## config.mk

```make
export PLATFORM = asap7
export DESIGN_NAME = pipeline_ctrl_flat
export DESIGN_NICKNAME = d
export VERILOG_FILES = /design/src/rtl/pipeline_ctrl_pkg.sv /design/src/rtl/pipeline_ctrl_if.sv /design/src/rtl/pipeline_ctrl_hazard_fwd.sv /design/src/rtl/pipeline_ctrl.sv /design/src/flat_wrapper.sv
export SDC_FILE = /design/constraint.sdc
export NUM_CORES = 1
export LEC_CHECK = 0
export BUFFER_PORTS_ARGS = -buffer_cell BUFx2_ASAP7_75t_R
export CAP_MARGIN = 5
export CELL_PAD_IN_SITES_DETAIL_PLACEMENT = 0
export CELL_PAD_IN_SITES_GLOBAL_PLACEMENT = 1
export CORE_MARGIN = 1.5
export CORE_UTILIZATION = 39
export CORNER = BC
export CTS_BUF_LIST = BUFx8_ASAP7_75t_R
export DETAILED_ROUTE_END_ITERATION = 12
export GPL_TIMING_DRIVEN = 0
export PLACE_DENSITY_LB_ADDON = 0.1
export SYNTH_ARGS = -nofsm -noshare
export SYNTH_HDL_FRONTEND = slang
export SYNTH_SLANG_ARGS = --single-unit
```

## constraint.sdc

```tcl
# times in ps, capacitances in fF
create_clock -name clk -period 390 [get_ports clk]
set_input_delay 0 -clock clk [delete_from_list [all_inputs] [get_ports clk]]
set_output_delay 0 -clock clk [all_outputs]
set_load 2 [all_outputs]
```

## src/rtl/pipeline_ctrl_pkg.sv

```systemverilog
// Shared types and constants for the diag-v2 pipeline hazard/sequencing controller.
// Holds the controller state encoding, the forwarding-select encoding and a small
// helper that detects a read-after-write match against a writing stage.
package pipeline_ctrl_pkg;

  localparam int FWD_BUS_BITS = 2;

  typedef logic [FWD_BUS_BITS-1:0] fwd_sel_t;

  localparam fwd_sel_t FWD_REG = 2'b00;  // operand from register file
  localparam fwd_sel_t FWD_WB  = 2'b01;  // operand from WB result
  localparam fwd_sel_t FWD_MEM = 2'b10;  // operand from MEM-stage ALU result

  typedef enum logic [1:0] {
    CTRL_RUN        = 2'd0,
    CTRL_MEM_WAIT   = 2'd1,
    CTRL_ECALL_WAIT = 2'd2,
    CTRL_HALT       = 2'd3
  } ctrl_state_e;

  // True when a stage writing rd (x0 excluded) produces the register rs reads.
  function automatic logic raw_match(input logic we, input logic [4:0] rd, input logic [4:0] rs);
    return we & (rd != 5'd0) & (rd == rs);
  endfunction

endpackage

```

## src/rtl/pipeline_ctrl_if.sv

```systemverilog
// Datapath <-> controller bundle: stage-tagged register fields, memory/ecall
// handshakes and the stall/flush/forward controls. The datapath is the master,
// the controller the slave.
interface pipeline_ctrl_if;
  logic [4:0] rs1_D, rs2_D, rs1_E, rs2_E;
  logic [4:0] rd_E, rd_M, rd_W;
  logic       regWrite_E, regWrite_M, regWrite_W;
  logic       memRead_E, pcSrc_E, ecall_W;
  logic       dmemReq_M, dmemReady, ecallDone;
  logic       stallF, stallD, stallE, stallM;
  logic       flushD, flushE, flushW;
  logic [1:0] forwardA_E, forwardB_E;
  logic       memError, halted;

  modport master (
    output rs1_D, rs2_D, rs1_E, rs2_E, rd_E, rd_M, rd_W,
    output regWrite_E, regWrite_M, regWrite_W, memRead_E, pcSrc_E, ecall_W,
    output dmemReq_M, dmemReady, ecallDone,
    input  stallF, stallD, stallE, stallM, flushD, flushE, flushW,
    input  forwardA_E, forwardB_E, memError, halted
  );

  modport slave (
    input  rs1_D, rs2_D, rs1_E, rs2_E, rd_E, rd_M, rd_W,
    input  regWrite_E, regWrite_M, regWrite_W, memRead_E, pcSrc_E, ecall_W,
    input  dmemReq_M, dmemReady, ecallDone,
    output stallF, stallD, stallE, stallM, flushD, flushE, flushW,
    output forwardA_E, forwardB_E, memError, halted
  );
endinterface

```

## src/rtl/pipeline_ctrl_hazard_fwd.sv

```systemverilog
// hazard_fwd_unit: purely combinational EX-operand forwarding select for one
// operand. The MEM-stage producer is younger than the WB one, so it wins.
module hazard_fwd_unit
  import pipeline_ctrl_pkg::*;
(
  input  logic [4:0] rs_e,
  input  logic [4:0] rd_m,
  input  logic [4:0] rd_w,
  input  logic       reg_write_m,
  input  logic       reg_write_w,
  output fwd_sel_t   fwd_sel
);

  // Pick the youngest in-flight producer of rs_e, else the register file.
  always_comb begin
    fwd_sel = FWD_REG;
    if (raw_match(reg_write_m, rd_m, rs_e)) begin
      fwd_sel = FWD_MEM;
    end else if (raw_match(reg_write_w, rd_w, rs_e)) begin
      fwd_sel = FWD_WB;
    end else begin
      fwd_sel = FWD_REG;
    end
  end

endmodule

```

## src/rtl/pipeline_ctrl.sv

```systemverilog
// pipeline_ctrl: hazard and sequencing controller for the diag-v2 5-stage pipeline.
// Produces zero-latency stall/flush/forward controls and runs a small FSM that
// freezes the pipeline during multi-cycle data-memory accesses and ecalls.
// Build option: define HAZARD_FORWARD_EN to enable EX forwarding; when undefined
// forwards are tied to register-file and every decode RAW hazard stalls instead.
module pipeline_ctrl
  import pipeline_ctrl_pkg::*;
#(
  parameter int unsigned MEM_TIMEOUT = 255  // 1..255 cycles in MEM_WAIT before bus error
) (
  input logic           clk,
  input logic           reset,
  pipeline_ctrl_if.slave bus
);

`ifdef HAZARD_FORWARD_EN
  localparam logic fwd_en = 1'b1;
`else
  localparam logic fwd_en = 1'b0;
`endif

  localparam logic [7:0] timeout_lim = 8'(MEM_TIMEOUT);

  ctrl_state_e state;
  logic [7:0]  wait_cnt;
  logic [7:0]  wait_inc;
  logic        ecall_pend;
  logic        mem_error;
  logic        halted;

  logic        mem_stall_run;
  logic        freeze;
  logic        decode_hazard;
  fwd_sel_t    fwd_a_raw, fwd_b_raw;

  logic        stall_f, stall_d, stall_e, stall_m;
  logic        flush_d, flush_e, flush_w;
  fwd_sel_t    fwd_a, fwd_b;

  hazard_fwd_unit u_fwd_a (
    .rs_e(bus.rs1_E), .rd_m(bus.rd_M), .rd_w(bus.rd_W),
    .reg_write_m(bus.regWrite_M), .reg_write_w(bus.regWrite_W), .fwd_sel(fwd_a_raw)
  );

  hazard_fwd_unit u_fwd_b (
    .rs_e(bus.rs2_E), .rd_m(bus.rd_M), .rd_w(bus.rd_W),
    .reg_write_m(bus.regWrite_M), .reg_write_w(bus.regWrite_W), .fwd_sel(fwd_b_raw)
  );

  // Freeze condition and decode hazard detection from current state and inputs.
  always_comb begin
    mem_stall_run = (state == CTRL_RUN) & bus.dmemReq_M & ~bus.dmemReady;
    freeze = mem_stall_run
           | ((state == CTRL_MEM_WAIT) & ~bus.dmemReady)
           | (state == CTRL_ECALL_WAIT)
           | (state == CTRL_HALT)
           | ((state == CTRL_RUN) & ecall_pend);
    // Without forwarding any in-flight producer of a decode source must be waited out.
    decode_hazard = (bus.memRead_E & (raw_match(bus.regWrite_E, bus.rd_E, bus.rs1_D)
                                    | raw_match(bus.regWrite_E, bus.rd_E, bus.rs2_D)))
                  | (~fwd_en & (raw_match(bus.regWrite_E, bus.rd_E, bus.rs1_D)
                              | raw_match(bus.regWrite_E, bus.rd_E, bus.rs2_D)
                              | raw_match(bus.regWrite_M, bus.rd_M, bus.rs1_D)
                              | raw_match(bus.regWrite_M, bus.rd_M, bus.rs2_D)));
  end

  // Stall/flush/forward controls; a freeze overrides all hazard-derived controls.
  always_comb begin
    stall_f = 1'b0;
    stall_d = 1'b0;
    stall_e = 1'b0;
    stall_m = 1'b0;
    flush_d = 1'b0;
    flush_e = 1'b0;
    flush_w = 1'b0;
    fwd_a   = FWD_REG;
    fwd_b   = FWD_REG;
    if (freeze) begin
      stall_f = 1'b1;
      stall_d = 1'b1;
      stall_e = 1'b1;
      stall_m = 1'b1;
      flush_w = 1'b1;
    end else begin
      fwd_a = fwd_en ? fwd_a_raw : FWD_REG;
      fwd_b = fwd_en ? fwd_b_raw : FWD_REG;
      if (bus.pcSrc_E) begin
        // Redirect squashes both younger instructions; holding decode would be wrong.
        flush_d = 1'b1;
        flush_e = 1'b1;
      end else if (decode_hazard) begin
        stall_f = 1'b1;
        stall_d = 1'b1;
        flush_e = 1'b1;
      end else begin
        flush_e = 1'b0;
      end
    end
  end

  // Saturating wait-counter increment; never wraps past the timeout limit.
  always_comb begin
    if (wait_cnt == timeout_lim) begin
      wait_inc = wait_cnt;
    end else begin
      wait_inc = wait_cnt + 8'd1;
    end
  end

  // Sequencing FSM with registered memError/halted flags.
  always_ff @(posedge clk or posedge reset) begin
    if (reset) begin
      state      <= CTRL_RUN;
      wait_cnt   <= 8'd0;
      ecall_pend <= 1'b0;
      mem_error  <= 1'b0;
      halted     <= 1'b0;
    end else begin
      case (state)
        CTRL_RUN: begin
          wait_cnt <= 8'd0;
          if (mem_stall_run) begin
            state <= CTRL_MEM_WAIT;
            if (bus.ecall_W) ecall_pend <= 1'b1;
          end else if (bus.ecall_W | ecall_pend) begin
            state      <= CTRL_ECALL_WAIT;
            ecall_pend <= 1'b0;
          end
        end
        CTRL_MEM_WAIT: begin
          if (bus.ecall_W) ecall_pend <= 1'b1;
          if (bus.dmemReady) begin
            state    <= CTRL_RUN;
            wait_cnt <= 8'd0;
          end else if (wait_inc == timeout_lim) begin
            state     <= CTRL_HALT;
            wait_cnt  <= wait_inc;
            mem_error <= 1'b1;
            halted    <= 1'b1;
          end else begin
            wait_cnt <= wait_inc;
          end
        end
        CTRL_ECALL_WAIT: begin
          wait_cnt <= 8'd0;
          if (bus.ecallDone) state <= CTRL_RUN;
        end
        CTRL_HALT: begin
          wait_cnt <= 8'd0;
          halted   <= 1'b1;
        end
        default: begin
          state    <= CTRL_RUN;
          wait_cnt <= 8'd0;
        end
      endcase
    end
  end

  assign bus.stallF     = stall_f;
  assign bus.stallD     = stall_d;
  assign bus.stallE     = stall_e;
  assign bus.stallM     = stall_m;
  assign bus.flushD     = flush_d;
  assign bus.flushE     = flush_e;
  assign bus.flushW     = flush_w;
  assign bus.forwardA_E = fwd_a;
  assign bus.forwardB_E = fwd_b;
  assign bus.memError   = mem_error;
  assign bus.halted     = halted;

endmodule

```

## src/flat_wrapper.sv

```systemverilog
// flat-port wrapper written by rule: the top's interface ports become plain ports
module pipeline_ctrl_flat import pipeline_ctrl_pkg::*;
#(
  parameter int unsigned MEM_TIMEOUT = 255                                               
)
  (clk, reset, bus_rs1_D, bus_rs2_D, bus_rs1_E, bus_rs2_E, bus_rd_E, bus_rd_M, bus_rd_W, bus_regWrite_E, bus_regWrite_M, bus_regWrite_W, bus_memRead_E, bus_pcSrc_E, bus_ecall_W, bus_dmemReq_M, bus_dmemReady, bus_ecallDone, bus_stallF, bus_stallD, bus_stallE, bus_stallM, bus_flushD, bus_flushE, bus_flushW, bus_forwardA_E, bus_forwardB_E, bus_memError, bus_halted);
  pipeline_ctrl_if bus_i ();
  input logic clk;
  input logic reset;
  input wire logic [$bits(bus_i.rs1_D)-1:0] bus_rs1_D;
  input wire logic [$bits(bus_i.rs2_D)-1:0] bus_rs2_D;
  input wire logic [$bits(bus_i.rs1_E)-1:0] bus_rs1_E;
  input wire logic [$bits(bus_i.rs2_E)-1:0] bus_rs2_E;
  input wire logic [$bits(bus_i.rd_E)-1:0] bus_rd_E;
  input wire logic [$bits(bus_i.rd_M)-1:0] bus_rd_M;
  input wire logic [$bits(bus_i.rd_W)-1:0] bus_rd_W;
  input wire logic [$bits(bus_i.regWrite_E)-1:0] bus_regWrite_E;
  input wire logic [$bits(bus_i.regWrite_M)-1:0] bus_regWrite_M;
  input wire logic [$bits(bus_i.regWrite_W)-1:0] bus_regWrite_W;
  input wire logic [$bits(bus_i.memRead_E)-1:0] bus_memRead_E;
  input wire logic [$bits(bus_i.pcSrc_E)-1:0] bus_pcSrc_E;
  input wire logic [$bits(bus_i.ecall_W)-1:0] bus_ecall_W;
  input wire logic [$bits(bus_i.dmemReq_M)-1:0] bus_dmemReq_M;
  input wire logic [$bits(bus_i.dmemReady)-1:0] bus_dmemReady;
  input wire logic [$bits(bus_i.ecallDone)-1:0] bus_ecallDone;
  output wire logic [$bits(bus_i.stallF)-1:0] bus_stallF;
  output wire logic [$bits(bus_i.stallD)-1:0] bus_stallD;
  output wire logic [$bits(bus_i.stallE)-1:0] bus_stallE;
  output wire logic [$bits(bus_i.stallM)-1:0] bus_stallM;
  output wire logic [$bits(bus_i.flushD)-1:0] bus_flushD;
  output wire logic [$bits(bus_i.flushE)-1:0] bus_flushE;
  output wire logic [$bits(bus_i.flushW)-1:0] bus_flushW;
  output wire logic [$bits(bus_i.forwardA_E)-1:0] bus_forwardA_E;
  output wire logic [$bits(bus_i.forwardB_E)-1:0] bus_forwardB_E;
  output wire logic [$bits(bus_i.memError)-1:0] bus_memError;
  output wire logic [$bits(bus_i.halted)-1:0] bus_halted;
  assign bus_i.rs1_D = bus_rs1_D;
  assign bus_i.rs2_D = bus_rs2_D;
  assign bus_i.rs1_E = bus_rs1_E;
  assign bus_i.rs2_E = bus_rs2_E;
  assign bus_i.rd_E = bus_rd_E;
  assign bus_i.rd_M = bus_rd_M;
  assign bus_i.rd_W = bus_rd_W;
  assign bus_i.regWrite_E = bus_regWrite_E;
  assign bus_i.regWrite_M = bus_regWrite_M;
  assign bus_i.regWrite_W = bus_regWrite_W;
  assign bus_i.memRead_E = bus_memRead_E;
  assign bus_i.pcSrc_E = bus_pcSrc_E;
  assign bus_i.ecall_W = bus_ecall_W;
  assign bus_i.dmemReq_M = bus_dmemReq_M;
  assign bus_i.dmemReady = bus_dmemReady;
  assign bus_i.ecallDone = bus_ecallDone;
  assign bus_stallF = bus_i.stallF;
  assign bus_stallD = bus_i.stallD;
  assign bus_stallE = bus_i.stallE;
  assign bus_stallM = bus_i.stallM;
  assign bus_flushD = bus_i.flushD;
  assign bus_flushE = bus_i.flushE;
  assign bus_flushW = bus_i.flushW;
  assign bus_forwardA_E = bus_i.forwardA_E;
  assign bus_forwardB_E = bus_i.forwardB_E;
  assign bus_memError = bus_i.memError;
  assign bus_halted = bus_i.halted;
  pipeline_ctrl #(.MEM_TIMEOUT(MEM_TIMEOUT)) u_core (.clk(clk), .reset(reset), .bus(bus_i));
endmodule
```

# Yosys cells after proc, flatten, opt, wreduce, memory -nomap -nowiden
# Index checks and enable logic that the tools add are counted.
# op_classes
n_addsub,1
n_eq_ne,14
mux,24
bitwise,21
n_reduce_logical,11
# ops
cell,count
== test 5 bit,4
== test 8 bit (second input constant),2
two-way mux 8 bit,2
one-hot mux 8 bit (2 select lines),1
two-way mux 1 bit,13
AND 1 bit,11
two-way mux 2 bit,5
nonzero test 5 bit,2
bitwise OR 1 bit,9
adder 8 x 1 -> 8 bit (second input constant),1
!= test 2 bit (second input constant),3
one-hot mux 2 bit (3 select lines),1
AND reduction 3 bit,2
== test 2 bit (second input constant),2
one-hot mux 1 bit (2 select lines),2
AND reduction 4 bit,1
nonzero test 2 bit,2
!= test 3 x 2 -> 1 bit (second input constant),1
!= test 3 bit (second input constant),1
nonzero test 3 bit,1
OR reduction 3 bit,1
== test 2 x 1 -> 1 bit (second input constant),1
logical NOT 2 bit,1
AND reduction 2 bit,1
NOT 1 bit,1
# word_totals
register_bits,13
inputBits,46
elab_cells,76

# Depth between registers and ports, before layout
# Gate-level depths: netlist (run 1).
# depth
ltp_word,10
ltp_mapped,6
ltp_nobuf,5

# Least setup slack after synthesis (run 1)
# OpenSTA, ideal clock, no wires.
# synth_timing
path_kind,reg2reg
startpoint,register u_core.wait_cnt[0]
endpoint,"register u_core.mem_error, in the netlist u_core.bus.memError"
t_arrival_ps,173.4
path_slack_ps,201.5
path_stages_with_launch,7
cell_sequence,DFFASRHQNx1 > OR4x1 > BUFx6f > OA21x2 > AO21x2 > OR3x2 > OAI21x1
# synth_via
elab_chain_cells,4
# synth_rtl
element,line_no,source
from (decl),pipeline_ctrl.sv:25,logic [7:0] wait_cnt;
from (signal assigned),pipeline_ctrl.sv:137,wait_cnt <= wait_inc;
from (signal assigned),pipeline_ctrl.sv:141,wait_cnt <= wait_inc;
adder 8 x 1 -> 8 bit or == test 8 bit (tied branches),"pipeline_ctrl.sv:106, pipeline_ctrl.sv:103",
two-way mux 8 bit (*),pipeline_ctrl.sv:103,if (wait_cnt == timeout_lim) begin
== test 8 bit (*),pipeline_ctrl.sv:135,end else if (wait_inc == timeout_lim) begin
AND reduction 3 bit (no line) (*),n/a,
to (signal assigned),pipeline_ctrl.sv:116,mem_error <= 1'b0;
to (signal assigned),pipeline_ctrl.sv:138,mem_error <= 1'b1;
to (decl),pipeline_ctrl.sv:28,logic mem_error;
# Mark *: on every way between the ends. The rest lies on a longest branch, timed or not.
# A chain may end at the register's enable or synchronous reset.

# Worst setup path in the final report (run 1)
# Ends and elaborated chain as after synthesis.

==> flow_metrics.tcl, run 1 <==
set metrics [dict create \
    outcome "complete, no violations" \
    critPathKind "register to register" \
    grtUsagem3_pct 8.77 \
    rows 23 \
    nets 230 \
    start_kind "register" \
    track_usage_pct 4.96 \
    fin_tns_setup_ps 0 \
    die_w_um 9.38 \
    antenna_cells 0 \
    m2_usage_pct 9.63 \
    hold_end "u_core.state[1]" \
    grt_setup_unrepaired "false" \
    grt-busiest-layer "M2" \
    wl_per_cell_um 1.51 \
    syn2layout_area_growth_pct 36.9 \
    detail_route.vias_per_cell 5.52 \
    finalSetupViolCount 0 \
    firstDrtPassIters 2 \
    synth_warnings 1 \
    cp-end-kind "register" \
    worst_ep_arrival_time_ps 217 \
    synth.avg_cell_area_sq_um 0.133 \
    r2r-start "u_core.wait_cnt[0]" \
    cts_tree "built" \
    reg2regPathDepth 6 \
    power-per-cell-area_nw_per_um2 10200 \
    numCtsBuffers 3 \
    die_y_um 9.38 \
    hold_buffers 8 \
    netlist_area_sq_um 15.9 \
    num_vias 1265 \
    fin_crit_sh_pct 50.8 \
    ir_worst_vdd_v 0.00219 \
    grt-ovfl-total 0 \
    async_flop_share_pct 100 \
    clk_path_buf_depth 2 \
    drt_iter0_markers 44 \
    hold_path.class "input port to register" \
    r2r_end "u_core.bus.memError" \
    synth_seq_cells 13 \
    whs_path_depth 4 \
    port_buffers 37 \
    use_m4_pct 2.75 \
    drv_cap 0 \
    drc 0 \
    slew_headroom_pct 74.3 \
    hold_viol_final 0 \
    place_congestion 0.523 \
    grt_pass1_wl_um 562 \
    grt_pass1_vias 1272 \
    coreArea_sq_um 39.2 \
    place_area_sq_um 20.6 \
    dpl.hpwl_um 301 \
    syn_inst 119 \
    h-tree-depth 1 \
    hp-start "bus_ecallDone" \
    clock_latency_ps 33 \
    wirelength_um 346 \
    final_area_sq_um 21.7 \
    ant_nets 0 \
    start_util_pct 40.4 \
    yosysSeqAreaShare_pct 31.1 \
    grt_start_max_net_pins 14 \
    dieArea_sq_um 87.9 \
    slew_viol_final 0 \
    crit_fanout 7 \
    ys.flop_type "DFFASRHQNx1" \
    drive_gt1_share_pct 55.2 \
    cts_setup_buffers 0 \
    required_ps 409 \
    skew_ps 1.62 \
    startpoint "u_core.wait_cnt[0]" \
    clk_pin_slew_ps 10 \
    synth_cell_types 25 \
    clkSinkCount 13 \
    fin_crit_ps 198 \
    max_freq_mhz 5050 \
    fillers 237 \
    leakage_nw 12.8 \
    root_buffer "BUFx8" \
    reg2reg_slack_ps 192 \
    max_slew.worst_pin.slew_ps 82.3 \
    cts_resized 0 \
    ios 59 \
]
==> placed cells by master, fill, tap and decap left out, drive strengths merged, types with 4 or more instances in the layout <==
master / instances
AO21: 5
TIELO: 4
AND5: 4
INV: 16
BUF: 56
XNOR2: 21
TIEHI: 13
OA21: 7
OR3: 5
OR2: 5
DFFASRHQN: 13
OAI21: 6
OA211: 7
NOR2: 6
AOI21: 4
==> flip-flops by register name, indices dropped and copies added, names as in the netlist <==
name / cells
u_core.wait_cnt: 8
u_core.state: 2
u_core.bus.halted: 1
u_core.ecall_pend: 1
u_core.bus.memError: 1
==> critical path, stage by stage (launching register included) <==
cell and delay, ps:
DFFASRHQNx1 57, OR4x1 34, BUFx6f 17, OA21x2 17
AO21x2 19, OR3x2 28, OAI21x1 10
==> stage by stage <==
stage	hold slack (ps)	util (%)	setup WS (ps)	cells	power [mW]
2_1_floorplan	2.12	-	202	134	0.131
3_3_place_gp	17.3	52.4	195	217	0.160
3_5_place_dp	17.9	52.4	194	217	0.161
4_1_cts	0.602	55.4	192	229	0.222
5_1_grt	3.05	55.4	186	229	0.229
6_report	1.09	55.4	192	229	0.221
==> cells in the mapped netlist, types with 4 or more instances <==
library cell / instances / area [sq um]
AO21x1: 4 / 0.350
OR2x2: 5 / 0.437
AOI21x1: 4 / 0.467
OR3x1: 4 / 0.350
BUFx2: 7 / 0.510
XNOR2x2: 21 / 3.37
DFFASRHQNx1: 13 / 4.93
OA21x2: 7 / 0.714
OAI21x1: 6 / 0.700
AND5x1: 4 / 0.467
OA211x2: 7 / 0.816
NOR2x1: 6 / 0.525
INVx1: 15 / 0.656
==> report_power, final <==
group	switching [mW]	internal (mW)
Clock	0.0188	0.0356
Sequential	0.0116	0.0472
Combinational	0.0498	0.0580
Total	0.0802	0.141
==> final cells by class <==
class / count / area [sq um] / share of cell area (%)
sequential: 13 / 4.93 / 22.7
tap: 46 / 1.34 / 6.17
clock inverter: 1 / 0.0583 / 0.268
clock buffer: 3 / 0.525 / 2.42
inverter: 15 / 0.656 / 3.02
timing repair buffer: 45 / 3.28 / 15.1
buffer: 8 / 0.656 / 3.02
tie: 17 / 0.744 / 3.42
multi-input combinational: 81 / 9.54 / 43.9
==> worst max-delay path by stage <==
stage                                      to  slack [ps]  depth (start not counted)
after floorplan           u_core.bus.memError         202                          6
after global routing      u_core.bus.memError         186                          6
after detailed placement      u_core.state[1]         194                          6
after CTS                 u_core.bus.memError         192                          6
after global placement    u_core.bus.memError         195                          6
final                     u_core.bus.memError         192                          6
==> cells by family after synthesis <==
group                  after synthesis  synth area share, %
other                                2                0.551
AO/OA/AOI/OAI                       30                 20.8
flip-flops                          13                 31.1
AND/OR/NAND/NOR                     30                 18.1
buffers and inverters               23                 8.27
XOR/XNOR                            21                 21.2
==> metal layers <==
metal  vias to the layer above  wire, um
M1                         512         -
M2                         658       131
M3                          70       149
M4                          25        36
M5                           0        29
M6                           0         0
M7                           -         0
Power figures use the tool's default switching activity.
==> run 2: changes to the inputs <==
CORE_UTILIZATION = 33   (was 39)
clock period = 174 ps   (was 390 ps; I/O delays follow)
==> flow_metrics.tcl, run 2 (synthesis gave the netlist of run 1 again) <==
set metrics [dict create \
    worst_ep_arrival_time_ps 192 \
    startpoint "u_core.wait_cnt[2]" \
    h-tree-depth 1 \
    dieArea_sq_um 98.7 \
    start_kind "register" \
    clkSinkCount 13 \
    antenna_cells 0 \
    finalSetupViolCount 0 \
    whs_path_depth 4 \
    max_freq_mhz 5790 \
    grt_start_max_net_pins 14 \
    required_ps 193 \
    clock_latency_ps 33 \
    rows 25 \
    wl_per_cell_um 1.52 \
    drt_iter0_markers 32 \
    largest_register_ffs 8 \
    final_cell_mix "BUFx2, XNOR2x2, BUFx3" \
    fin_crit_ps 173 \
    coreArea_sq_um 46.7 \
    drv_cap 0 \
    skew_ps 1.07 \
    die_w_um 9.93 \
    slew_viol_final 0 \
    numCtsBuffers 3 \
    reg2regPathDepth 6 \
    slew_headroom_pct 73.6 \
    drive_gt1_share_pct 58.9 \
    outcome "complete, no violations" \
    fin_tns_setup_ps 0 \
    reg2reg_slack_ps 1 \
    cp-end-kind "register" \
    wirelength_um 375 \
    grt-ovfl-total 0 \
    critPathMaxStageDelay_ps 44 \
    grt_setup_unrepaired "true" \
    top_regs "u_core.wait_cnt x8, u_core.state x2" \
    dpl.hpwl_um 307 \
    r2r-start "u_core.wait_cnt[2]" \
    power-per-cell-area_nw_per_um2 22600 \
    firstDrtPassIters 2 \
    drc 0 \
    nets 244 \
    clk_path_buf_depth 2 \
    largest-register "u_core.wait_cnt" \
    r2r_end "u_core.bus.halted" \
    crit_fanout 4 \
    leakage_nw 14.8 \
    detail_route.vias_per_cell 5.59 \
    place_congestion 0.542 \
    ir_worst_vdd_v 0.00473 \
    crit_chain "BUFx3, OA21x2, AO221x1, AO21x1, OR3x2, OAI21x1" \
    grt_pass1_vias 1396 \
    grt_pass1_wl_um 614 \
    crit_end "u_core.bus.halted" \
    final_util_pct 49.4 \
    die_y_um 9.93 \
    root_buffer "BUFx8" \
    final_common_cell "BUFx2" \
    finalPower_mw 0.520 \
    track_usage_pct 4.78 \
    final_area_sq_um 23.1 \
    max_slew.worst_pin.slew_ps 84.5 \
    num_vias 1380 \
    place_area_sq_um 20.7 \
    fin_crit_sh_pct 99.3 \
    hold_viol_final 0 \
    hold_path.class "input port to register" \
    ant_nets 0 \
    clk_pin_slew_ps 10 \
    port_buffers 37 \
    slowest_stage "DFFASRHQNx1" \
    critPathKind "register to register" \
    syn2layout_area_growth_pct 45.4 \
    start_util_pct 34.0 \
    ios 59 \
    cts_tree "built" \
]
[run 2: cell count changes in the layout (fill, tap and decap cells not counted)]
| cell | change |
|---|---|
| BUFx2 | -3 |
| BUFx3 | +18 |
| INVx1 | -1 |
| INVx2 | +1 |
| BUFx6f | -1 |
[run 2: what timing repair did]
action | 4_1_cts | 5_1_grt
pin swaps | 3 | 8
hold buffers | 7 | 0
setup endpoints to repair | 8 | 6
endpoints found under the hold margin | 16 | 0
setup buffers | 12 | 5
resized for setup | 1 | 1
[run 2: stage by stage]
step                      cells  hold slack [ps]  setup slack, ps
final                       247             1.93             1.14
after global routing        247             2.31            -1.06
after global placement      221             17.3            -21.6
after CTS                   244             1.00            -3.75
after floorplan             134             2.12            -14.1
after detailed placement    221             18.0            -22.3
[run 2: per-layer routing]
layer / share of wire [%] / GRT usage [%] / wire [um]
M6: 0 / 0 / 0
M3: 43 / 8.67 / 161
M5: 11 / 3.70 / 43
M4: 8.0 / 1.64 / 30
M2: 37 / 9.56 / 140
M7: 0 / 0 / 0
[run 2: layout make-up]
cell class	instances	area, sq um
fill	277	23.6
tap	50	1.46
tie	17	0.744
timing repair buffer	61	4.69
clock buffer	3	0.525
clock inverter	1	0.0583
buffer	6	0.452
inverter	15	0.671
sequential	13	4.93
multi-input combinational	81	9.54
[run 2: worst min path at each step]
stage | start | end | slack, ps
global placement | bus_ecall_W | u_core.ecall_pend | 17
finish | bus_ecallDone | u_core.state[1] | 2
detailed placement | bus_ecall_W | u_core.ecall_pend | 18
global route | bus_ecallDone | u_core.state[1] | 2
floorplan | bus_ecall_W | u_core.ecall_pend | 2
CTS | bus_ecallDone | u_core.state[1] | 1
[run 2: worst max-delay path, delay by kind of cell, from the launching register on]
family                 cells  cell delay (ps)
and+or+nand+nor            1               29
DFF                        1               44
AOI/OAI and AO/OA          4               66
buffers and inverters      1               20
[run 2: where the power goes]
group	internal (mW)	total [mW]	leakage (nW)	switching (mW)
combinational	0.149	0.282	12.9	0.132
sequential	0.106	0.117	1.41	0.0115
clock	0.0797	0.122	0.489	0.0418
total	0.335	0.520	14.8	0.186
